File: config.mk
export PLATFORM = ihp-sg13g2
export DESIGN_NAME = lsu_rmw_flat
export DESIGN_NICKNAME = d
export VERILOG_FILES = /design/src/rtl/lsu_pkg.sv /design/src/rtl/lsu_rmw_if.sv /design/src/rtl/lsu_load_align.sv /design/src/rtl/lsu_rmw.sv /design/src/flat_wrapper.sv
export SDC_FILE = /design/constraint.sdc
export NUM_CORES = 1
export LEC_CHECK = 0
export BUFFER_PORTS_ARGS = -buffer_cell sg13g2_buf_1
export CORE_UTILIZATION = 57
export DETAILED_ROUTE_END_ITERATION = 8
export GPL_ROUTABILITY_DRIVEN = 0
export PLACE_DENSITY = 0.86
export SETUP_SLACK_MARGIN = 0.4
export SLEW_MARGIN = 20
export SYNTH_ARGS = -nofsm -noshare
export SYNTH_HDL_FRONTEND = slang
export SYNTH_SLANG_ARGS = --single-unit
File: constraint.sdc
create_clock -name clk_i -period 6.8 [get_ports clk_i]
set_input_delay 2.04 -clock clk_i [delete_from_list [all_inputs] [get_ports clk_i]]
set_output_delay 2.04 -clock clk_i [all_outputs]
set_load 0.01 [all_outputs]
File: src/rtl/lsu_pkg.sv
// Shared types and lane helpers for the load/store unit (little-endian, 32-bit words).
package lsu_pkg;

  localparam int DATA_W = 32;

  typedef enum logic [1:0] {
    SZ_B = 2'd0,
    SZ_H = 2'd1,
    SZ_W = 2'd2
  } size_e;

  typedef enum logic {
    IDLE   = 1'b0,
    RMW_WR = 1'b1
  } state_e;

  // Size code 3 falls into the default arm and behaves as a word.
  function automatic logic [DATA_W-1:0] lane_merge(
    input logic [DATA_W-1:0] old,
    input logic [DATA_W-1:0] wdata,
    input logic [1:0]        size,
    input logic [1:0]        off
  );
    logic [DATA_W-1:0] r;
    r = old;
    case (size)
      SZ_B:    r[{off, 3'b000} +: 8]     = wdata[7:0];
      SZ_H:    r[{off[1], 4'b0000} +: 16] = wdata[15:0];
      default: r = wdata;
    endcase
    return r;
  endfunction

  function automatic logic [DATA_W-1:0] lane_extract(
    input logic [DATA_W-1:0] word,
    input logic [1:0]        size,
    input logic [1:0]        off,
    input logic              uns
  );
    logic [DATA_W-1:0] r;
    logic [7:0]        b;
    logic [15:0]       h;
    b = word[{off, 3'b000} +: 8];
    h = word[{off[1], 4'b0000} +: 16];
    case (size)
      SZ_B:    r = {{24{~uns & b[7]}}, b};
      SZ_H:    r = {{16{~uns & h[15]}}, h};
      default: r = word;
    endcase
    return r;
  endfunction

endpackage

File: src/rtl/lsu_rmw_if.sv
// Execute-stage request/response and DMEM bus of the LSU; slave = LSU view, master = core+DMEM view.
interface lsu_rmw_if #(
  parameter int ADDR_W = 10
);
  import lsu_pkg::*;

  logic                req_valid_i;
  logic                req_ready_o;
  logic                req_we_i;
  logic [1:0]          req_size_i;
  logic                req_unsigned_i;
  logic [ADDR_W+1:0]   req_addr_i;
  logic [DATA_W-1:0]   req_wdata_i;
  logic                rsp_valid_o;
  logic [DATA_W-1:0]   rsp_rdata_o;
  logic                err_o;
  logic [ADDR_W-1:0]   dmem_addr_o;
  logic [DATA_W-1:0]   dmem_st_data_o;
  logic                dmem_st_en_o;
  logic [DATA_W-1:0]   dmem_ld_data_i;

  modport slave (
    input  req_valid_i, req_we_i, req_size_i, req_unsigned_i, req_addr_i, req_wdata_i,
    input  dmem_ld_data_i,
    output req_ready_o, rsp_valid_o, rsp_rdata_o, err_o,
    output dmem_addr_o, dmem_st_data_o, dmem_st_en_o
  );

  modport master (
    output req_valid_i, req_we_i, req_size_i, req_unsigned_i, req_addr_i, req_wdata_i,
    output dmem_ld_data_i,
    input  req_ready_o, rsp_valid_o, rsp_rdata_o, err_o,
    input  dmem_addr_o, dmem_st_data_o, dmem_st_en_o
  );

endinterface

File: src/rtl/lsu_load_align.sv
// Picks the addressed byte/half/word out of a DMEM word and sign- or zero-extends it.
module lsu_load_align
  import lsu_pkg::*;
(
  input  logic [DATA_W-1:0] word_i,
  input  logic [1:0]        size_i,
  input  logic [1:0]        off_i,
  input  logic              uns_i,
  output logic [DATA_W-1:0] data_o
);

  assign data_o = lane_extract(word_i, size_i, off_i, uns_i);

endmodule

File: src/rtl/lsu_rmw.sv
// LSU: SB/SH become a two-cycle read-modify-write on word-only DMEM; loads are aligned and extended.
// Optional build macro LSU_MISALIGN_TRAP_EN: misaligned H/W accesses are dropped and flagged on err_o.
module lsu_rmw
  import lsu_pkg::*;
#(
  parameter int ADDR_W = 10
) (
  input  logic    clk_i,
  input  logic    rst_i,
  lsu_rmw_if.slave bus
);

  state_e              state_q, state_d;
  logic [DATA_W-1:0]   merge_q, merge_d;
  logic [ADDR_W-1:0]   addr_q, addr_d;
  logic [DATA_W-1:0]   rdata_q, ld_word;
  logic                vld_q;

  logic                fire, mis, is_word;
  logic                ld_fire, sw_fire, rmw_fire;
  logic [1:0]          off;
  logic [ADDR_W-1:0]   req_waddr;

  logic                ready;
  logic [ADDR_W-1:0]   dmem_addr;
  logic [DATA_W-1:0]   st_data;
  logic                st_en;

  // Acceptance keys off state directly so ready never feeds back into itself.
  assign fire      = bus.req_valid_i & (state_q == IDLE);
  assign off       = bus.req_addr_i[1:0];
  assign is_word   = bus.req_size_i[1];
  assign req_waddr = bus.req_addr_i[ADDR_W+1:2];

`ifdef LSU_MISALIGN_TRAP_EN
  assign mis = ((bus.req_size_i == SZ_H) & off[0]) | (is_word & (off != 2'b00));
`else
  assign mis = 1'b0;
`endif

  assign ld_fire  = fire & ~bus.req_we_i & ~mis;
  assign sw_fire  = fire &  bus.req_we_i &  is_word & ~mis;
  assign rmw_fire = fire &  bus.req_we_i & ~is_word & ~mis;

  always_comb begin
    state_d   = state_q;
    merge_d   = merge_q;
    addr_d    = addr_q;
    ready     = 1'b0;
    dmem_addr = addr_q;
    st_data   = merge_q;
    st_en     = 1'b0;
    case (state_q)
      IDLE: begin
        ready     = 1'b1;
        dmem_addr = req_waddr;
        st_data   = bus.req_wdata_i;
        st_en     = sw_fire;
        if (rmw_fire) begin
          merge_d = lane_merge(bus.dmem_ld_data_i, bus.req_wdata_i, bus.req_size_i, off);
          addr_d  = req_waddr;
          state_d = RMW_WR;
        end
      end
      RMW_WR: begin
        st_en   = 1'b1;
        state_d = IDLE;
      end
      default: state_d = IDLE;
    endcase
  end

  lsu_load_align u_align (
    .word_i (bus.dmem_ld_data_i),
    .size_i (bus.req_size_i),
    .off_i  (off),
    .uns_i  (bus.req_unsigned_i),
    .data_o (ld_word)
  );

  always_ff @(posedge clk_i or posedge rst_i) begin
    if (rst_i) begin
      state_q <= IDLE;
      merge_q <= '0;
      addr_q  <= '0;
      rdata_q <= '0;
      vld_q   <= 1'b0;
    end else begin
      state_q <= state_d;
      merge_q <= merge_d;
      addr_q  <= addr_d;
      vld_q   <= ld_fire;
      if (ld_fire) rdata_q <= ld_word;
    end
  end

`ifdef LSU_MISALIGN_TRAP_EN
  logic err_q;
  always_ff @(posedge clk_i or posedge rst_i) begin
    if (rst_i) err_q <= 1'b0;
    else       err_q <= fire & mis;
  end
  assign bus.err_o = err_q;
`else
  assign bus.err_o = 1'b0;
`endif

  assign bus.req_ready_o    = ready;
  assign bus.dmem_addr_o    = dmem_addr;
  assign bus.dmem_st_data_o = st_data;
  assign bus.dmem_st_en_o   = st_en;
  assign bus.rsp_valid_o    = vld_q;
  assign bus.rsp_rdata_o    = rdata_q;

endmodule

File: src/flat_wrapper.sv
// flat-port wrapper written by rule: the top's interface ports become plain ports
module lsu_rmw_flat import lsu_pkg::*;
#(
  parameter int ADDR_W = 10
)
  (clk_i, rst_i, bus_req_valid_i, bus_req_we_i, bus_req_size_i, bus_req_unsigned_i, bus_req_addr_i, bus_req_wdata_i, bus_dmem_ld_data_i, bus_req_ready_o, bus_rsp_valid_o, bus_rsp_rdata_o, bus_err_o, bus_dmem_addr_o, bus_dmem_st_data_o, bus_dmem_st_en_o);
  lsu_rmw_if #(.ADDR_W(ADDR_W)) bus_i ();
  input  logic clk_i;
  input  logic rst_i;
  input wire logic [$bits(bus_i.req_valid_i)-1:0] bus_req_valid_i;
  input wire logic [$bits(bus_i.req_we_i)-1:0] bus_req_we_i;
  input wire logic [$bits(bus_i.req_size_i)-1:0] bus_req_size_i;
  input wire logic [$bits(bus_i.req_unsigned_i)-1:0] bus_req_unsigned_i;
  input wire logic [$bits(bus_i.req_addr_i)-1:0] bus_req_addr_i;
  input wire logic [$bits(bus_i.req_wdata_i)-1:0] bus_req_wdata_i;
  input wire logic [$bits(bus_i.dmem_ld_data_i)-1:0] bus_dmem_ld_data_i;
  output wire logic [$bits(bus_i.req_ready_o)-1:0] bus_req_ready_o;
  output wire logic [$bits(bus_i.rsp_valid_o)-1:0] bus_rsp_valid_o;
  output wire logic [$bits(bus_i.rsp_rdata_o)-1:0] bus_rsp_rdata_o;
  output wire logic [$bits(bus_i.err_o)-1:0] bus_err_o;
  output wire logic [$bits(bus_i.dmem_addr_o)-1:0] bus_dmem_addr_o;
  output wire logic [$bits(bus_i.dmem_st_data_o)-1:0] bus_dmem_st_data_o;
  output wire logic [$bits(bus_i.dmem_st_en_o)-1:0] bus_dmem_st_en_o;
  assign bus_i.req_valid_i = bus_req_valid_i;
  assign bus_i.req_we_i = bus_req_we_i;
  assign bus_i.req_size_i = bus_req_size_i;
  assign bus_i.req_unsigned_i = bus_req_unsigned_i;
  assign bus_i.req_addr_i = bus_req_addr_i;
  assign bus_i.req_wdata_i = bus_req_wdata_i;
  assign bus_i.dmem_ld_data_i = bus_dmem_ld_data_i;
  assign bus_req_ready_o = bus_i.req_ready_o;
  assign bus_rsp_valid_o = bus_i.rsp_valid_o;
  assign bus_rsp_rdata_o = bus_i.rsp_rdata_o;
  assign bus_err_o = bus_i.err_o;
  assign bus_dmem_addr_o = bus_i.dmem_addr_o;
  assign bus_dmem_st_data_o = bus_i.dmem_st_data_o;
  assign bus_dmem_st_en_o = bus_i.dmem_st_en_o;
  lsu_rmw #(.ADDR_W(ADDR_W)) u_core (.clk_i(clk_i), .rst_i(rst_i), .bus(bus_i));
endmodule
* After elaboration in Yosys (flattened, before gate mapping) *
Cells that the tools add are included.

cells by class
  $add $sub $neg = 2
  reductions and logical operators = 2
  bitwise operators = 11
  magnitude comparators = 0
  shifts and indexed selects = 6
  equality and inequality tests = 1
  div/mod/pow operators = 0
  multipliers = 0
  multiplexer cells = 10

operator list
  kind                       count
  $pmux W32 S2               2
  $bwmux W32                 2
  $mux W32                   1
  $shift A16 B7 Y32 const A  1
  $shift A8 B7 Y32 const A   1
  $shiftx A16 B7 Y32         1
  $shiftx A32 B6 Y16         1
  $shiftx A32 B6 Y8          1
  $shiftx A8 B7 Y32          1
  $neg A5 Y7                 2
  $mux W10                   1
  $and A1 B1 Y1              7
  $not A1 Y1                 4
  $pmux W1 S2                2
  $eq A2 B1 Y1 const B       1
  $logic_not A2 Y1           1
  $mux W1                    2
  $reduce_and A2 Y1          1

word-level totals
  bits of input ports = 83
  output and inout port bits = 78
  logic and storage cells = 37
  latch bits = 0
  memory bits (read-only) = 0
  memories = 0
  memory bits (writable) = 0
  register bits after elaboration = 76

* Depth between registers and ports, before layout *
  depth in word-level cells = 6
  gate-level depth with buffers = 8

* Cells and area by module *
A second synthesis with hierarchy kept.

second synthesis, totals
  cell total of the unflattened synthesis = 480
  area, all modules = 8699.1 sq um

modules (own cells, without submodules)
  module          cells an instance  instances  area each (sq um)  sequential area each (sq um)
  lsu_rmw         356                1          7464.1             3723.1
  lsu_load_align  124                1          1235.0             0.0

* Least setup slack after synthesis *
OpenSTA, ideal clock, no wires.

  kind = input port to output port
  start point = in bus_req_size_i[1]
  end point = out bus_dmem_st_en_o
  stages on the path = 5
  arrival time = 2.520 ns
  setup slack = 2.240 ns
  buffers on the path = 3
  cell sequence = buf_4 -> buf_2 -> buf_2 -> nand3_1 -> nand2_1

on the way
  cells in the longest elaborated chain, start to end = 2

ends and longest elaborated chain
  element             line                RTL
  start: declaration  flat_wrapper.sv:12  input wire logic [$bits(bus_i.req_size_i)-1:0] bus_req_size_i;
  $and A1 B1 Y1       lsu_rmw.sv:42       assign sw_fire = fire & bus.req_we_i & is_word & ~mis;
  $pmux W1 S2         lsu_rmw.sv:53       case (state_q)
  end: declaration    flat_wrapper.sv:23  output wire logic [$bits(bus_i.dmem_st_en_o)-1:0] bus_dmem_st_en_o;

Every way passes these cells.

* Worst setup path after layout *
  start point = in bus_req_wdata_i[5]
  end point = out bus_dmem_st_data_o[5]

on the way
  cells in the longest elaborated chain, start to end = 1

ends and longest elaborated chain
  element             line                RTL
  start: declaration  flat_wrapper.sv:15  input wire logic [$bits(bus_i.req_wdata_i)-1:0] bus_req_wdata_i;
  $mux W32            lsu_rmw.sv:53
  end: declaration    flat_wrapper.sv:22  output wire logic [$bits(bus_i.dmem_st_data_o)-1:0] bus_dmem_st_data_o;

Every way passes these cells.

==> impl_metrics.env <==
export IMPL_status="complete, but fails checks"
export IMPL_violations="fanout limit"
export IMPL_layout_min_cycle_time_ns=4.54
export IMPL_finalSetupViolCount=0
export IMPL_fin_tns_setup_ns=0
export IMPL_taps=0
export IMPL_rows=32
export IMPL_antenna_found_initial=0
export IMPL_cts_tree="built"
export IMPL_end_kind="output port"
export IMPL_ys_types=33
export IMPL_p_comb_share_pct=15.3
export IMPL_critical_path_class="input pin to output port"
export IMPL_insertedDiodeCount=0
export IMPL_root_buffer="buf_4"
export IMPL_drc=0
export IMPL_cpPeakStageDelay_ns=0.14
export IMPL_fp_dieH_microns=158
export IMPL_p_seq_share_pct=59.8
export IMPL_cts_resized=0
export IMPL_fill_cells=717
export IMPL_worstHoldPathType="register to register"
export IMPL_clock_path_buffers=2
export IMPL_cellInternalPower_mw=0.968
export IMPL_critical_path_top_delay_family="buffers and inverters"
export IMPL_layout_drive_gt1_share_pct=4.09
export IMPL_drv_cap=0
export IMPL_final_antenna_net_count=0
export IMPL_final_instance_count_excl_fill=685
export IMPL_dr_total_vias=4597
export IMPL_avgSynthCellArea_sq_um=17.5
export IMPL_synth_seq_area_share_pct=43.5
export IMPL_finalCritPeriodShare_pct=66.7
export IMPL_clock_sinks=76
export IMPL_grt_overflow_total=0
export IMPL_cpMostUsedCell="buf_1"
export IMPL_pre_cts_slack_ns=2.28
export IMPL_io_buffer_count=159
export IMPL_htreeDepth=4
export IMPL_grt_use_total_pct=11.7
export IMPL_hold_viol=0
export IMPL_slew_limit_headroom_pct=83.4
export IMPL_wl_per_cell_microns=31.2
export IMPL_p_leak_nw=358
export IMPL_worstPathMaxFanout=3
export IMPL_ctsHoldBuffers=0
export IMPL_start_util_pct=58.0
export IMPL_powerDensity_nw_per_um2=122
export IMPL_required_ns=4.76
export IMPL_p_clk_share_pct=24.9
export IMPL_synth_nets=572
export IMPL_io_pins=161
export IMPL_path_cells="buf_1 > inv_1 > o21ai_1 > buf_1"
export IMPL_path_buf_inv=3
export IMPL_switching_share_pct=20.7
export IMPL_placed_cells=664
export IMPL_worstSkewPairLatency_ns=0.34
export IMPL_dr_first_iter_drc_count=507
export IMPL_cts_reportedPaths_clkPinSlew_ns=0.04
export IMPL_syn2layout_area_growth_pct=16.7
export IMPL_start_kind="input pin"
export IMPL_yosysWarningCount=1
export IMPL_dieWidth_microns=158
export IMPL_post_cts_setup_buffers=0
export IMPL_cp_arrival_ns=2.50
export IMPL_synth_seq_cells=76
export IMPL_rsz0062_at_grt="false"
export IMPL_grt_pass1_wl_microns=32000
export IMPL_coreArea_sq_um=14700
export IMPL_drv_fanout=1
export IMPL_firstDrtPassIters=5
export IMPL_worstMarginPinSlew_ns=0.416
export IMPL_nets=766
export IMPL_grt_max_degree=17
export IMPL_vias_per_cell=6.71
export IMPL_cp_slowest_cell="o21ai_1"
export IMPL_wirelength_microns=21400
export IMPL_finClkSkew_ns=0.00530
export IMPL_hpwl_microns=17400
export IMPL_syn_inst=489
export IMPL_p_switching_mw=0.252
export IMPL_fmax_ghz=0.220
export IMPL_cts_buffers=17
export IMPL_die_area_sq_um=24800
export IMPL_finalWorstSetupSlack_ns=2.26
export IMPL_grt_pass1_vias=4585
export IMPL_slew_violations=0
export IMPL_ir_drop_uv=2020
export IMPL_syn_area_sq_um=8560
==> final cells by class <==
type | instances | area (sq um) | area share, %
Clock buffer | 17 | 392 | 3.92
Clock inverter | 4 | 21.8 | 0.218
Inverter | 32 | 189 | 1.89
Multi-Input combinational cell | 335 | 4060 | 40.6
Sequential cell | 76 | 3720 | 37.3
Tie cell | 1 | 7.26 | 0.0727
Timing Repair Buffer | 220 | 1600 | 16.0
==> power groups by stage <==
stage                     registers (mW)  clock network, mW  logic, mW
after global placement             0.732                  0      0.180
after floorplan                    0.734                  0      0.114
after global routing               0.735              0.327      0.206
after detailed placement           0.735                  0      0.186
after CTS                          0.730              0.307      0.187
final                              0.729              0.304      0.186
==> sequential cells by signal, indices dropped and copies added (netlist names) <==
signal and flops:
u_core.addr_q 10, u_core.bus.rsp_rdata_o 32, u_core.state_q 1, u_core.bus.rsp_valid_o 1
u_core.merge_q 32
==> layer usage <==
metal	GRT usage, %	wire, microns	vias up
Metal1	-	-	2196
Metal5	0.0728	112	-
Metal4	0.938	2030	11
Metal2	30.1	10300	2075
Metal3	17.0	8900	315
==> cells by family (layout without fill, tap and decap cells) <==
group                  Yosys count  after routing  share of synthesized area, %
DFF                             76             76                          43.5
buffers and inverters           77            273                          9.01
other                            1              1                        0.0848
and+or+nand+nor                152            152                          16.7
AOI/OAI and AO/OA              105            105                          14.0
muxes                           78             78                          16.8
==> cell usage in the layout (no fill, tap or decap) <==
cell / count
and3_1: 6
inv_1: 32
inv_2: 2
dfrbpq_1: 76
and2_1: 1
buf_1: 220
a21oi_1: 10
mux4_1: 1
or2_1: 10
or4_1: 1
nand2b_2: 1
nand3b_1: 24
nor3_1: 17
buf_8: 16
nand2b_1: 4
inv_4: 2
nor2_1: 8
or3_1: 2
mux2_1: 77
nor2b_1: 13
a221oi_1: 25
nor2_2: 1
buf_4: 1
tielo: 1
a22oi_1: 18
nand2_2: 2
nor2b_2: 1
a21o_1: 18
o21ai_1: 32
nand3_1: 20
nand2_1: 41
a21oi_2: 2
==> cell usage after synthesis, drive strengths merged <==
library cell,count,area [sq um]
or2,10,90.7
tielo,1,7.26
nor2,9,68.9
nor3,17,154
buf,45,582
dfrbpq,76,3720
mux4,1,38.1
mux2,77,1400
or3,2,25.4
nand2b,5,50.8
a21oi,12,120
o21ai,32,290
and2,1,9.07
inv,32,189
nand3,20,181
nand2,43,319
nand3b,24,305
a221oi,25,363
and3,6,76.2
a22oi,18,195
a21o,18,229
or4,1,14.5
nor2b,14,131
==> stage by stage <==
stage | power (mW) | area (sq um) | util (%) | hold WS, ns
floorplan | 0.849 | 8560 | - | 0.263
global placement | 0.911 | 9570 | 64.9 | 0.274
detailed placement | 0.921 | 9570 | 64.9 | 0.278
CTS | 1.22 | 9990 | 67.7 | 0.290
global route | 1.27 | 9990 | 67.7 | 0.305
finish | 1.22 | 9990 | 67.7 | 0.287
==> worst paths after layout <==
kind,startpoint,to,slack [ns],cells after the start
worst max-delay path,bus_req_wdata_i[5],bus_dmem_st_data_o[5],2.26,4
worst min-delay path,u_core.bus.rsp_rdata_o[0],u_core.bus.rsp_rdata_o[0],0.29,2
worst max register to register,u_core.state_q,u_core.addr_q[5],5.45,5
worst min register to register,u_core.bus.rsp_rdata_o[0],u_core.bus.rsp_rdata_o[0],0.29,2
max in group asynchronous,rst_i,u_core.bus.rsp_rdata_o[28],3.98,5
min in group asynchronous,rst_i,u_core.state_q,2.05,2
==> worst min-delay path: cells and delay by family (launching register included) <==
kind / cells / cell delay, ns
compound gates: 1 / 0.04
flops: 1 / 0.18
simple gates: 1 / 0.03
No activity file was read; power rests on OpenSTA's default activity.
